**src/rtl/fetch_stage.sv**
```systemverilog
// fetch_stage: instruction-fetch stage. Owns the fetch PC, reads one word
// per bus transaction and drives the IF/ID register consumed by decode.
//
// Ports:
//   clk, reset              clock, async active-high reset
//   stall, flush, new_pc    pipeline control: hold IF/ID, redirect
//   br_taken, br_addr       decoder branch redirect
//   bus_*                   bus-master handshake (active-low req/as/rdy/grnt)
//   if_pc, if_insn, if_en   IF/ID register outputs
module fetch_stage #(
  parameter int WORD_ADDR_W = 30,
  parameter int WORD_DATA_W = 32,
  parameter logic [WORD_ADDR_W-1:0] RESET_VECTOR = '0
) (
  input  logic                   clk,
  input  logic                   reset,
  input  logic                   stall,
  input  logic                   flush,
  input  logic [WORD_ADDR_W-1:0] new_pc,
  input  logic                   br_taken,
  input  logic [WORD_ADDR_W-1:0] br_addr,
  output logic                   bus_req_,
  input  logic                   bus_grnt_,
  output logic                   bus_as_,
  output logic [WORD_ADDR_W-1:0] bus_addr,
  output logic                   bus_rw,
  output logic [WORD_DATA_W-1:0] bus_wr_data,
  input  logic [WORD_DATA_W-1:0] bus_rd_data,
  input  logic                   bus_rdy_,
  output logic [WORD_ADDR_W-1:0] if_pc,
  output logic [WORD_DATA_W-1:0] if_insn,
  output logic                   if_en
);

  typedef enum logic [1:0] {
    S_REQ,
    S_ACCESS,
    S_HOLD
  } state_t;

  state_t                 r_state;
  logic [WORD_ADDR_W-1:0] r_pc;
  logic [WORD_ADDR_W-1:0] r_fa;
  logic                   r_squash;
  logic                   r_first;
  logic [WORD_DATA_W-1:0] r_hb_insn;
  logic [WORD_ADDR_W-1:0] r_hb_pc;
  logic [WORD_ADDR_W-1:0] r_if_pc;
  logic [WORD_DATA_W-1:0] r_if_insn;
  logic                   r_if_en;

  logic                   w_done;
  logic                   w_grant;
  logic                   w_redir;
  logic [WORD_ADDR_W-1:0] w_tgt;

  assign w_done  = (r_state == S_ACCESS) && !bus_rdy_;
  assign w_grant = !bus_grnt_;
  // flush outranks stall; a branch only counts when IF/ID is not held
  assign w_redir = flush || (br_taken && !stall);
  assign w_tgt   = flush ? new_pc : br_addr;

  assign bus_req_    = (r_state == S_HOLD);
  assign bus_as_     = !((r_state == S_ACCESS) && r_first);
  assign bus_addr    = r_fa;
  assign bus_rw      = 1'b1;
  assign bus_wr_data = '0;

  assign if_pc   = r_if_pc;
  assign if_insn = r_if_insn;
  assign if_en   = r_if_en;

  always_ff @(posedge clk or posedge reset) begin
    if (reset) begin
      r_state   <= S_REQ;
      r_pc      <= RESET_VECTOR;
      r_fa      <= RESET_VECTOR;
      r_squash  <= 1'b0;
      r_first   <= 1'b0;
      r_hb_insn <= '0;
      r_hb_pc   <= '0;
      r_if_pc   <= RESET_VECTOR;
      r_if_insn <= '0;
      r_if_en   <= 1'b0;
    end else begin
      r_first <= 1'b0;
      if (w_redir) begin
        r_pc    <= w_tgt;
        r_if_en <= 1'b0;
        if (flush) r_if_insn <= '0;
        case (r_state)
          S_REQ: begin
            // a grant in the redirect cycle fetches the target directly
            if (w_grant) begin
              r_fa    <= w_tgt;
              r_first <= 1'b1;
              r_state <= S_ACCESS;
            end
          end
          S_ACCESS: begin
            // the bus cycle is never aborted; its word is discarded
            if (w_done) begin
              r_squash <= 1'b0;
              r_state  <= S_REQ;
            end else begin
              r_squash <= 1'b1;
            end
          end
          default: r_state <= S_REQ;
        endcase
      end else begin
        if (!stall) r_if_en <= 1'b0;
        case (r_state)
          S_REQ: begin
            if (w_grant) begin
              r_fa    <= r_pc;
              r_first <= 1'b1;
              r_state <= S_ACCESS;
            end
          end
          S_ACCESS: begin
            if (w_done) begin
              if (r_squash) begin
                r_squash <= 1'b0;
                r_state  <= S_REQ;
              end else if (stall) begin
                r_hb_insn <= bus_rd_data;
                r_hb_pc   <= r_fa;
                r_state   <= S_HOLD;
              end else begin
                r_if_pc   <= r_fa;
                r_if_insn <= bus_rd_data;
                r_if_en   <= 1'b1;
                r_pc      <= r_fa + WORD_ADDR_W'(1);
                r_state   <= S_REQ;
              end
            end
          end
          S_HOLD: begin
            if (!stall) begin
              r_if_pc   <= r_hb_pc;
              r_if_insn <= r_hb_insn;
              r_if_en   <= 1'b1;
              r_pc      <= r_hb_pc + WORD_ADDR_W'(1);
              r_state   <= S_REQ;
            end
          end
          default: r_state <= S_REQ;
        endcase
      end
    end
  end

endmodule

```
**config.mk**
```make
export PLATFORM = ihp-sg13g2
export DESIGN_NAME = fetch_stage
export DESIGN_NICKNAME = d
export VERILOG_FILES = /design/src/rtl/fetch_stage.sv
export SDC_FILE = /design/constraint.sdc
export NUM_CORES = 1
export LEC_CHECK = 0
export BUFFER_PORTS_ARGS = -buffer_cell sg13g2_buf_2
export CORE_ASPECT_RATIO = 0.75
export CORE_MARGIN = 25
export CORE_UTILIZATION = 40
export CTS_CLUSTER_SIZE = 5
export DETAILED_ROUTE_END_ITERATION = 8
export HOLD_SLACK_MARGIN = 0.06
export PLACE_DENSITY = 0.69
export SYNTH_ARGS = -nofsm -noshare
export SYNTH_HDL_FRONTEND = slang
export SYNTH_SLANG_ARGS = --single-unit
export TNS_END_PERCENT = 30
```
**constraint.sdc**
```tcl
create_clock -name clk -period 7.7 [get_ports clk]
set_clock_uncertainty 0.05 [all_clocks]
set_input_delay 0.77 -clock clk [delete_from_list [all_inputs] [get_ports clk]]
set_output_delay 0.77 -clock clk [all_outputs]
set_load 0.005 [all_outputs]
```
==> results of run 1 <==
==> path summary, 6_finish.rpt <==
kind                                 end
max                           if_insn[2]
min                            if_pc[11]
max reg2reg                     r_pc[24]
min reg2reg                    if_pc[11]
max in group clk                r_pc[24]
min in group asynchronous  r_hb_insn[28]
==> flip-flops by register name (all words and copies together), names as in the netlist <==
name	flops
if_insn	32
r_pc	30
r_squash	1
if_pc	30
r_hb_insn	32
bus_addr	30
if_en	1
r_state	2
r_first	1
r_hb_pc	30
==> layout make-up <==
cell class,count,area [um2]
Tie cell,33,240
Multi-Input combinational cell,666,7510
Clock buffer,49,1500
Sequential cell,189,9260
Inverter,17,98.0
Fill cell,2494,22000
Timing Repair Buffer,299,2520
Clock inverter,3,16.3
==> critical path, delay by kind of cell <==
family	cells	cell delay (ns)
buffers and inverters	9	1.76
==> per-stage QoR <==
stage                     std cells  setup slack, ns  total power, mW  instance area [um2]
final                          1256             5.31             3.30                21100
after detailed placement       1204             4.93             2.39                19600
after CTS                      1256             5.30             3.32                21100
after global placement         1204             4.96             2.38                19600
after global routing           1256             5.17             3.43                21100
after floorplan                1009             3.47             2.16                18000
==> layer usage <==
| layer | part of all wire, % | track usage, % |
|---|---|---|
| Metal5 | 0.11 | 0 |
| Metal4 | 1.3 | 0 |
| Metal2 | 52 | 18.8 |
| Metal3 | 47 | 13.6 |
==> Yosys cell counts, drive strengths merged <==
cell / number
nor2: 30
and2: 28
or4: 6
nor3: 10
a21oi: 103
or2: 2
a21o: 17
tiehi: 1
nor4: 1
nand3b: 1
nand3: 19
buf: 104
a22oi: 3
nand2b: 6
xnor2: 4
and4: 3
nand2: 165
dfrbpq: 189
tielo: 1
inv: 17
nand4: 9
and3: 3
a221oi: 19
xor2: 10
or3: 1
o21ai: 64
mux2: 158
nor2b: 4
==> cell families (layout without fill, tap and decap cells) <==
family,Yosys count,in the layout,share of synthesized area (%)
compound gates,206,206,11.5
xor+xnor,14,14,1.14
simple gates,288,288,13.3
mux,158,158,16.2
buf+inv,121,368,5.71
flops,189,189,52.0
other cells,2,33,0.0815
==> power by group through the flow <==
stage                     Clock, mW  Combinational [mW]  Sequential (mW)
after floorplan                   0               0.307             1.85
after detailed placement          0               0.512             1.88
after global placement            0               0.502             1.87
final                         0.929               0.502             1.87
after global routing          0.976               0.557             1.90
after CTS                     0.934               0.513             1.87
==> summary.md, run 1 <==
| Metric | Value |
|---|---|
| Outcome | finished, violations left |
| Failing checks | max-fanout violations |
| Mapped cell area | 17800 um2 |
| Initial DRC count | 325 |
| Slew Limit Headroom | 81.4% |
| Die area | 68300 um2 |
| Cell row count | 47 |
| CP max stage cell | buf_1 |
| Min Hold Slack | 0.250 ns |
| Final Setup Violations | 0 |
| Worst skew pair latency | 0.37 ns |
| Initial Utilization | 41.3% |
| Max VDD drop | 0.00144 V |
| Cell Int Power | 2.63 mW |
| Most common cell after layout, fill and taps aside | buf_2 |
| Final nets | 1354 |
| Area added between synthesis and finish | 18.8% |
| Max cap viols | 0 |
| CP Max Fanout | 8 |
| Post-CTS sizing | 0 |
| Hold_sp | if_pc[11] |
| Static leakage | 1500 nW |
| Wire length on Metal2 | 22.2 mm |
| Drt pass-1 iters | 4 |
| Top post-synthesis cells by area | dfrbpq_1 (52%), mux2_1 (15%), nand2_1 (6.7%) |
| # Taps | 0 |
| WL/cell | 33.9 um |
| CTS tree | built |
| Share of layout cells above drive strength 1 | 20.5% |
| Sequential Power Share | 56.7% |
| Dpl hpwl | 34.2 mm |
| Switching Share | 20.4% |
| First-pass GRT wire length | 61.9 mm |
| Synth area leader | dfrbpq_1 |
| Largest net degree at the start of global routing | 17 |
| Yosys reg bits | 189 |
| Worst-path clk slew | 0.03 ns |
| CP cell instances | buf_2, inv_1, buf_1, buf_1, buf_1, buf_1, buf_1, buf_1, buf_1 |
| Startpoint types | input pin |
| Placer Congestion | 0.556 |
| DRC viols | 0 |
| CTS max path bufs | 3 |
| Cts hold-fix bufs | 0 |
| Final Hold Fails | 0 |
| Combinational power share | 15.2% |
| Pwr dens | 156 nW/um2 |
| R2R Setup Slk | 5.36 ns |
| Worst R2R Path Depth | 8 |
| WL Metal3 | 19.8 mm |
| Worst-margin pin slew | 0.465 ns |
| Worst min path class | reg -> reg |
| Fin crit period | 2.39 ns |
| Total wire length | 42.6 mm |
| Synth cell types | 39 |
| Core Footprint | 43200 um2 |
| Hold depth | 2 |
| RR Startpoint | r_state[0] |
| Vias per cell | 6.12 |
| Most frequent cells in the layout | buf_2 (193), dfrbpq_1 (189), nand2_1 (165) |
| Pins over their fanout limit | 1 |
| Total grt overflow | 0 |
| Clk pwr share | 28.2% |
| Syn avg cell area | 18.2 um2 |
| WP data arrival | 2.53 ns |
| Synth warnings | 1 |
| Diodes inserted | 0 |
| Final design utilization | 49.0% |
| Die height | 233 um |
| CP dominant cell by count | buf_1 |
| Port bufs | 193 |
| Clock root cell | buf_8 |
| DR WL Metal4 | 534 um |
| Number of global-route vias before repair | 8161 |
| Critical Path Max Stage Delay | 0.24 ns |
| Setup TNS | 0 ns |
| DR vias | 7686 |
| Switching power | 0.672 mW |
| Tot GR Track Use | 7.96% |
| Detail Route Antenna Nets | 0 |
| Crit path kind | in -> async |
| Antenna violations before repair | 0 |
| Max Slew Vio Count | 0 |
| DIE WIDTH | 294 um |
| Fmax | 419 MHz |
| Post-synthesis sequential area ratio | 52.0% |
| CTS buffer count | 49 |
| CTS Sinks | 189 |
| RSZ-0062 raised after global routing | false |
| H-tree Lvls | 5 |
| CP Data Required Time | 7.85 ns |
| Critical path capture point type | asynchronous set/reset pin |
| Synth top area share | 52.0% |
| Tcrit/Tclk final | 31.0% |
| IO Pins | 227 |
| Beginning of the critical path | reset |
| Mapped Cells | 978 |
| Post-CTS setup repair buffer count | 0 |
Power figures use the tool's default switching activity.
==> run 2, diff against run 1 <==
- ABC_AREA: unset -> 1
- PLACE_DENSITY: 0.69 -> 0.72
- clock period: 7.7 -> 2.1 ns (I/O delays scaled with it)
==> run 2 against run 1 <==
  * The flow finishes with violations (max-fanout violations, negative setup slack)
  * Critical path type is now reg -> reg
  * Critical path depth increased by 12
  * Sequential power increased to 3.8 times the previous value
  * Clock power increased to 3.7 times the previous value
==> summary.md, run 2 <==
| Metric | Value |
|---|---|
| Drt pass-1 iters | 4 |
| Fin crit period | 2.67 ns |
| Most frequent cells in the layout | buf_1 (235), nand2_1 (232), buf_2 (217) |
| Area added between synthesis and finish | 31.3% |
| Number of global-route vias before repair | 9464 |
| Total Power | 13.0 mW |
| Port bufs | 193 |
| Setup TNS | -5.11 ns |
| CP max stage cell | dfrbpq_2 |
| Total grt overflow | 0 |
| Seq. cell area | 9260 um2 |
| Diodes inserted | 0 |
| Final design utilization | 54.1% |
| Critical path capture point type | register |
| Vias per cell | 5.67 |
| CTS max path bufs | 3 |
| RSZ-0062 raised after global routing | true |
| Worst-path clk slew | 0.03 ns |
| Worst R2R Path Depth | 21 |
| Critical Path Max Stage Delay | 0.23 ns |
| WL/cell | 26.6 um |
| Synth cell types | 26 |
| Most common cell after layout, fill and taps aside | buf_1 |
| Die area | 66100 um2 |
| Synth area leader | dfrbpq_1 |
| CP dominant cell by count | nor3_2 |
| Failing checks | max-fanout violations, negative setup slack |
| WP data arrival | 2.87 ns |
| Detail Route Antenna Nets | 0 |
| Cell row count | 46 |
| CTS tree | built |
| Antenna violations before repair | 0 |
| CP cell instances | nand2_2, buf_8, nand2_2, nand2_2, nand3_1, nor3_2, nand4_1, buf_2, nor3_2, nand4_1, nor3_2, nand4_1, buf_2, nor3_2, nand4_1, nor3_2, buf_2, nand3_1, nand2_1, nand3_1, a21oi_2 |
| Die height | 229 um |
| IO Pins | 227 |
| Initial Utilization | 41.2% |
| Initial DRC count | 504 |
| Tot GR Track Use | 8.43% |
| Hold depth | 3 |
| Multi-input gate area | 6300 um2 |
| Reg2reg end | r_pc[27] |
| CTS Sinks | 189 |
| Final Setup Violations | 14 |
| Mapped cell area | 17100 um2 |
| Pwr dens | 581 nW/um2 |
| Worst-margin pin slew | 0.320 ns |
| Max VDD drop | 0.0155 V |
| DIE WIDTH | 289 um |
| Crit path kind | reg -> reg |
| Cell with the most instances after synthesis | nand2_1 |
| Static leakage | 1340 nW |
| Yosys reg bits | 189 |
| Synth top area share | 54.2% |
| Placer Congestion | 0.578 |
| Fill count | 2306 |
| R2R Setup Slk | -0.57 ns |
| Worst min path class | in -> reg |
| DR vias | 9151 |
| Max Slew Vio Count | 0 |
| Setup WS pre-CTS | -0.610 ns |
| Mapped Cells | 1146 |
| Top delay family on crit path | simple AND/OR/NAND/NOR gates |
| Top post-synthesis cells by area | dfrbpq_1 (54%), nand2_1 (10%), o21ai_1 (8.6%) |
| Final nets | 1712 |
| Clock root cell | buf_8 |
| Hold_sp | bus_grnt_ |
| Synth warnings | 1 |
| # Taps | 0 |
| Largest net degree at the start of global routing | 17 |
| Post-route setup slack | -0.571 ns |
| Outcome | finished, violations left |
| Total wire length | 42.9 mm |
| Max cap viols | 0 |
| CTS buffer count | 49 |
| Dpl hpwl | 33.0 mm |
| Slew Limit Headroom | 87.2% |
| Most frequent cells after synthesis | nand2_1 (240), dfrbpq_1 (189), o21ai_1 (161), inv_1 (125), buf_1 (103) |
| Ys flop type | dfrbpq_1 |
| Tcrit/Tclk final | 127% |
| CP Data Required Time | 2.30 ns |
| H-tree Lvls | 5 |
| Core Footprint | 41400 um2 |
| CP Max Fanout | 5 |
| WHS Endpoint | r_first |
| Worst skew pair latency | 0.37 ns |
| Post-synthesis sequential area ratio | 54.2% |
| RR Startpoint | r_state[1] |
| First-pass GRT wire length | 65.3 mm |
| CP bufs+invs | 4 |
| Syn avg cell area | 14.9 um2 |
| Fmax | 374 MHz |
| Pins over their fanout limit | 1 |
| Share of layout cells above drive strength 1 | 19.0% |
| Final Hold Fails | 0 |
| DRC viols | 0 |
| Startpoint types | register |
[run 2: cell count changes in the layout (fill, tap and decap cells not counted), moves of 24 or more]
cell           before  now
mux2_1            152    0
buf_1             106  235
inv_1              19  122
o21ai_1            64  161
nand2_1           165  232
nor2_1             29   77
a22oi_1             3   44
dlygate4sd3_1       0   35
and2_1             28    1
a21o_1             17   42
buf_2             193  217
[run 2: logic make-up after synthesis]
| kind of cell | Yosys count | share of synthesized area (%) |
|---|---|---|
| flops | 189 | 54.2 |
| other cells | 2 | 0.0850 |
| buf+inv | 235 | 9.06 |
| simple gates | 385 | 17.4 |
| compound gates | 335 | 19.2 |
[run 2: cell type report]
| type | count | area share, % |
|---|---|---|
| Inverter | 127 | 3.21 |
| Tie cell | 33 | 1.07 |
| Clock inverter | 3 | 0.0729 |
| Timing Repair Buffer | 493 | 19.5 |
| Clock buffer | 49 | 6.71 |
| Multi-Input combinational cell | 720 | 28.1 |
| Sequential cell | 189 | 41.3 |
[run 2: through the flow]
step	hold WS [ns]	instances	area (um2)
2_1_floorplan	0.218	1177	17300
5_1_grt	0.0728	1614	22400
4_1_cts	0.0648	1637	22500
3_5_place_dp	0.230	1492	20000
3_3_place_gp	0.229	1492	20000
6_report	0.0883	1614	22400
[run 2: repair_timing]
| item | in CTS | in global routing |
|---|---|---|
| resized for setup | 11 | 25 |
| hold buffers | 35 | 0 |
| setup buffers | 58 | 6 |
| endpoints found under the setup margin | 18 | 27 |
| endpoints found under the hold margin | 56 | 0 |
| pin swaps | 11 | 18 |
[run 2: worst max-delay path by stage]
stage                          start  endpoint  slack (ns)  cells past startpoint
final                     r_state[1]  r_pc[27]       -0.57                     21
after global routing      r_state[0]  r_pc[27]       -0.78                     22
after CTS                 r_state[1]  r_pc[27]       -0.50                     20
after detailed placement  r_state[1]  r_pc[29]       -0.61                     19
after global placement    r_state[1]  r_pc[29]       -0.47                     20
after floorplan           r_state[1]  r_pc[27]       -0.54                     18
[run 2: worst min-delay path: cells and delay by family]
kind	cells	cell delay [ns]
buffers and inverters	2	0.19
AND/OR/NAND/NOR	1	0.04
[run 2: report_power, final]
group          total, mW  internal, mW  switching (mW)
Sequential          7.06          6.61           0.447
Combinational       2.56          1.13            1.42
Clock               3.40          2.26            1.13
Total               13.0          10.0            3.00
[run 2: routing by layer]
layer   vias up  track usage [%]  wire length, um
Metal2     4141             19.8            21800
Metal5        -                0               48
Metal1     4772                -                -
Metal4        6            0.334             1350
Metal3      232             14.2            19700
==> run 3, diff against run 2 <==
--- a/config.mk
+++ b/config.mk
@@ -12,2 +12,3 @@
 export CORE_UTILIZATION = 40
+export CTS_CLUSTER_DIAMETER = 50
 export CTS_CLUSTER_SIZE = 5
==> constraint.sdc (replaced) <==
create_clock -name clk -period 2.1 [get_ports clk]
set_clock_uncertainty 0.05 [all_clocks]
set_input_delay 0.105 -clock clk [delete_from_list [all_inputs] [get_ports clk]]
set_output_delay 0.105 -clock clk [all_outputs]
set_load 0.005 [all_outputs]
==> run 3 against run 2 <==
  * The flow still finishes with violations (max-fanout violations, negative setup slack)
  * Via count grew 2.3%
  * Core utilization rose by 2.2 points
  * Count of clock-buffer cells in the layout is the same
  * Fmax is 0.38% lower
  * Cell area grew 4.1%
  * First-iteration DRC count is 5.8% lower
  * Worst setup slack worse by 0.010 ns
  * Combinational power up 3%
  * Non-clock buffer count increased by 58
  * Sequential share of layout area down 1.6 points
  * Hold slack better by 0.0073 ns
  * Critical endpoint is now r_pc[29]
==> summary.md, run 3 (synthesis results as in run 2) <==
| Metric | Value |
|---|---|
| Die area | 66100 um2 |
| Largest net degree at the start of global routing | 17 |
| Final Hold Fails | 0 |
| Fin crit period | 2.68 ns |
| Detail Route Antenna Nets | 0 |
| Beginning of the critical path | r_state[0] |
| DR vias | 9359 |
| Crit path kind | reg -> reg |
| Core Footprint | 41400 um2 |
| DRC viols | 0 |
| Max cap viols | 0 |
| Pwr dens | 561 nW/um2 |
| Tcrit/Tclk final | 128% |
| Failing checks | max-fanout violations, negative setup slack |
| Total Power | 13.1 mW |
| Total wire length | 43.4 mm |
| Die height | 229 um |
| Fill count | 2236 |
| Initial DRC count | 475 |
| Worst min path class | in -> reg |
| Worst-path clk slew | 0.03 ns |
| Cell row count | 46 |
| H-tree Lvls | 5 |
| Placed cell area | 20000 um2 |
| RR Startpoint | r_state[0] |
| Slew Limit Headroom | 88.9% |
| Final Setup Violations | 16 |
| CTS buffer count | 49 |
| Outcome | finished, violations left |
| Min Hold Slack | 0.0956 ns |
| First-pass GRT wire length | 65.8 mm |
| Hold_sp | br_addr[29] |
| Dpl hpwl | 33.0 mm |
| Antenna violations before repair | 0 |
| # Taps | 0 |
| Static leakage | 1300 nW |
| WL/cell | 26.0 um |
| DIE WIDTH | 289 um |
| Clock root cell | buf_8 |
| WP data arrival | 2.88 ns |
| Tot GR Track Use | 8.46% |
| Placer Congestion | 0.580 |
| RSZ-0062 raised after global routing | true |
| Diodes inserted | 0 |
| CP Max Fanout | 6 |
| CTS max path bufs | 3 |
| Worst-margin pin slew | 0.279 ns |
| Setup TNS | -4.76 ns |
| Pins over their fanout limit | 1 |
| Post-route setup slack | -0.581 ns |
| Seq. cell area | 9260 um2 |
| IO Pins | 227 |
| Initial Utilization | 41.2% |
| Critical path capture point type | register |
| Drt pass-1 iters | 4 |
| Port bufs | 193 |
| Number of global-route vias before repair | 9514 |
| Area added between synthesis and finish | 36.6% |
| Worst skew pair latency | 0.37 ns |
| Startpoint types | register |
| CP Data Required Time | 2.29 ns |
| Final nets | 1770 |
| Final instance area | 23300 um2 |
| Fmax | 373 MHz |
| Max Slew Vio Count | 0 |
| Vias per cell | 5.60 |
| Most common cell after layout, fill and taps aside | buf_1 |
| Most frequent cells in the layout | buf_1 (245), nand2_1 (235), buf_2 (206) |
| Setup WS pre-CTS | -0.609 ns |
| CTS Sinks | 189 |
| Multi-input gate area | 6270 um2 |
| CTS tree | built |
| Share of layout cells above drive strength 1 | 17.0% |
| Total grt overflow | 0 |
| Max VDD drop | 0.00921 V |
==> run 3: cell count changes in the layout (fill, tap and decap cells not counted), sizes merged <==
cell	change
dlygate4sd3	+58
==> run 3: worst paths after layout <==
kind | cells past startpoint | to | slack [ns]
min in group asynchronous | 3 | if_insn[2] | 0.11
max reg2reg | 21 | r_pc[29] | -0.58
min | 5 | r_pc[29] | 0.1
max in group asynchronous | 5 | if_insn[26] | 1.35
min reg2reg | 2 | if_pc[14] | 0.24
max | 21 | r_pc[29] | -0.58
==> run 3: worst max-delay path, cell delays in order (launching register included) <==
cell	delay, ns
dfrbpq_2	0.20
inv_4	0.04
nand2_2	0.06
buf_8	0.09
buf_1	0.08
o21ai_1	0.10
buf_1	0.09
nor3_2	0.11
nand4_1	0.14
buf_2	0.12
nor3_2	0.09
nand4_1	0.18
nor3_2	0.12
nand4_1	0.13
buf_2	0.11
nor3_2	0.12
nand4_1	0.17
nor3_2	0.19
nand3_1	0.13
nand2_1	0.06
nand3_1	0.10
a21oi_2	0.07
==> run 3: metal layers <==
layer	up-vias	wire length, um	GRT usage [%]
Metal4	2	975	0.0720
Metal3	183	19500	13.9
Metal2	4283	22800	20.6
Metal5	-	40	0
Metal1	4891	-	-
==> run 3: report_power, final <==
| group | internal [mW] | switching [mW] |
|---|---|---|
| registers | 6.61 | 0.435 |
| clock network | 2.26 | 1.13 |
| logic | 1.21 | 1.42 |
| total | 10.1 | 2.99 |
==> run 3: area by class of cell <==
cell class,instances,share of cell area (%)
Sequential cell,189,39.7
Clock buffer,49,6.45
Inverter,127,3.06
Tie cell,33,1.03
Clock inverter,3,0.0700
Timing Repair Buffer,551,22.8
Multi-Input combinational cell,720,26.9
==> run 3: stage by stage <==
stage	cells	util (%)
finish	1672	56.4
global route	1672	56.4
CTS	1674	56.3
detailed placement	1494	48.2
global placement	1494	48.2
floorplan	1177	-
==> run 3: what timing repair did <==
item                                    CTS  global route
endpoints found under the setup margin   18            22
resized for setup                         7            12
hold endpoints to repair                120             0
pin swaps                                 4             6
setup buffers                            35            11
hold buffers                             93             0
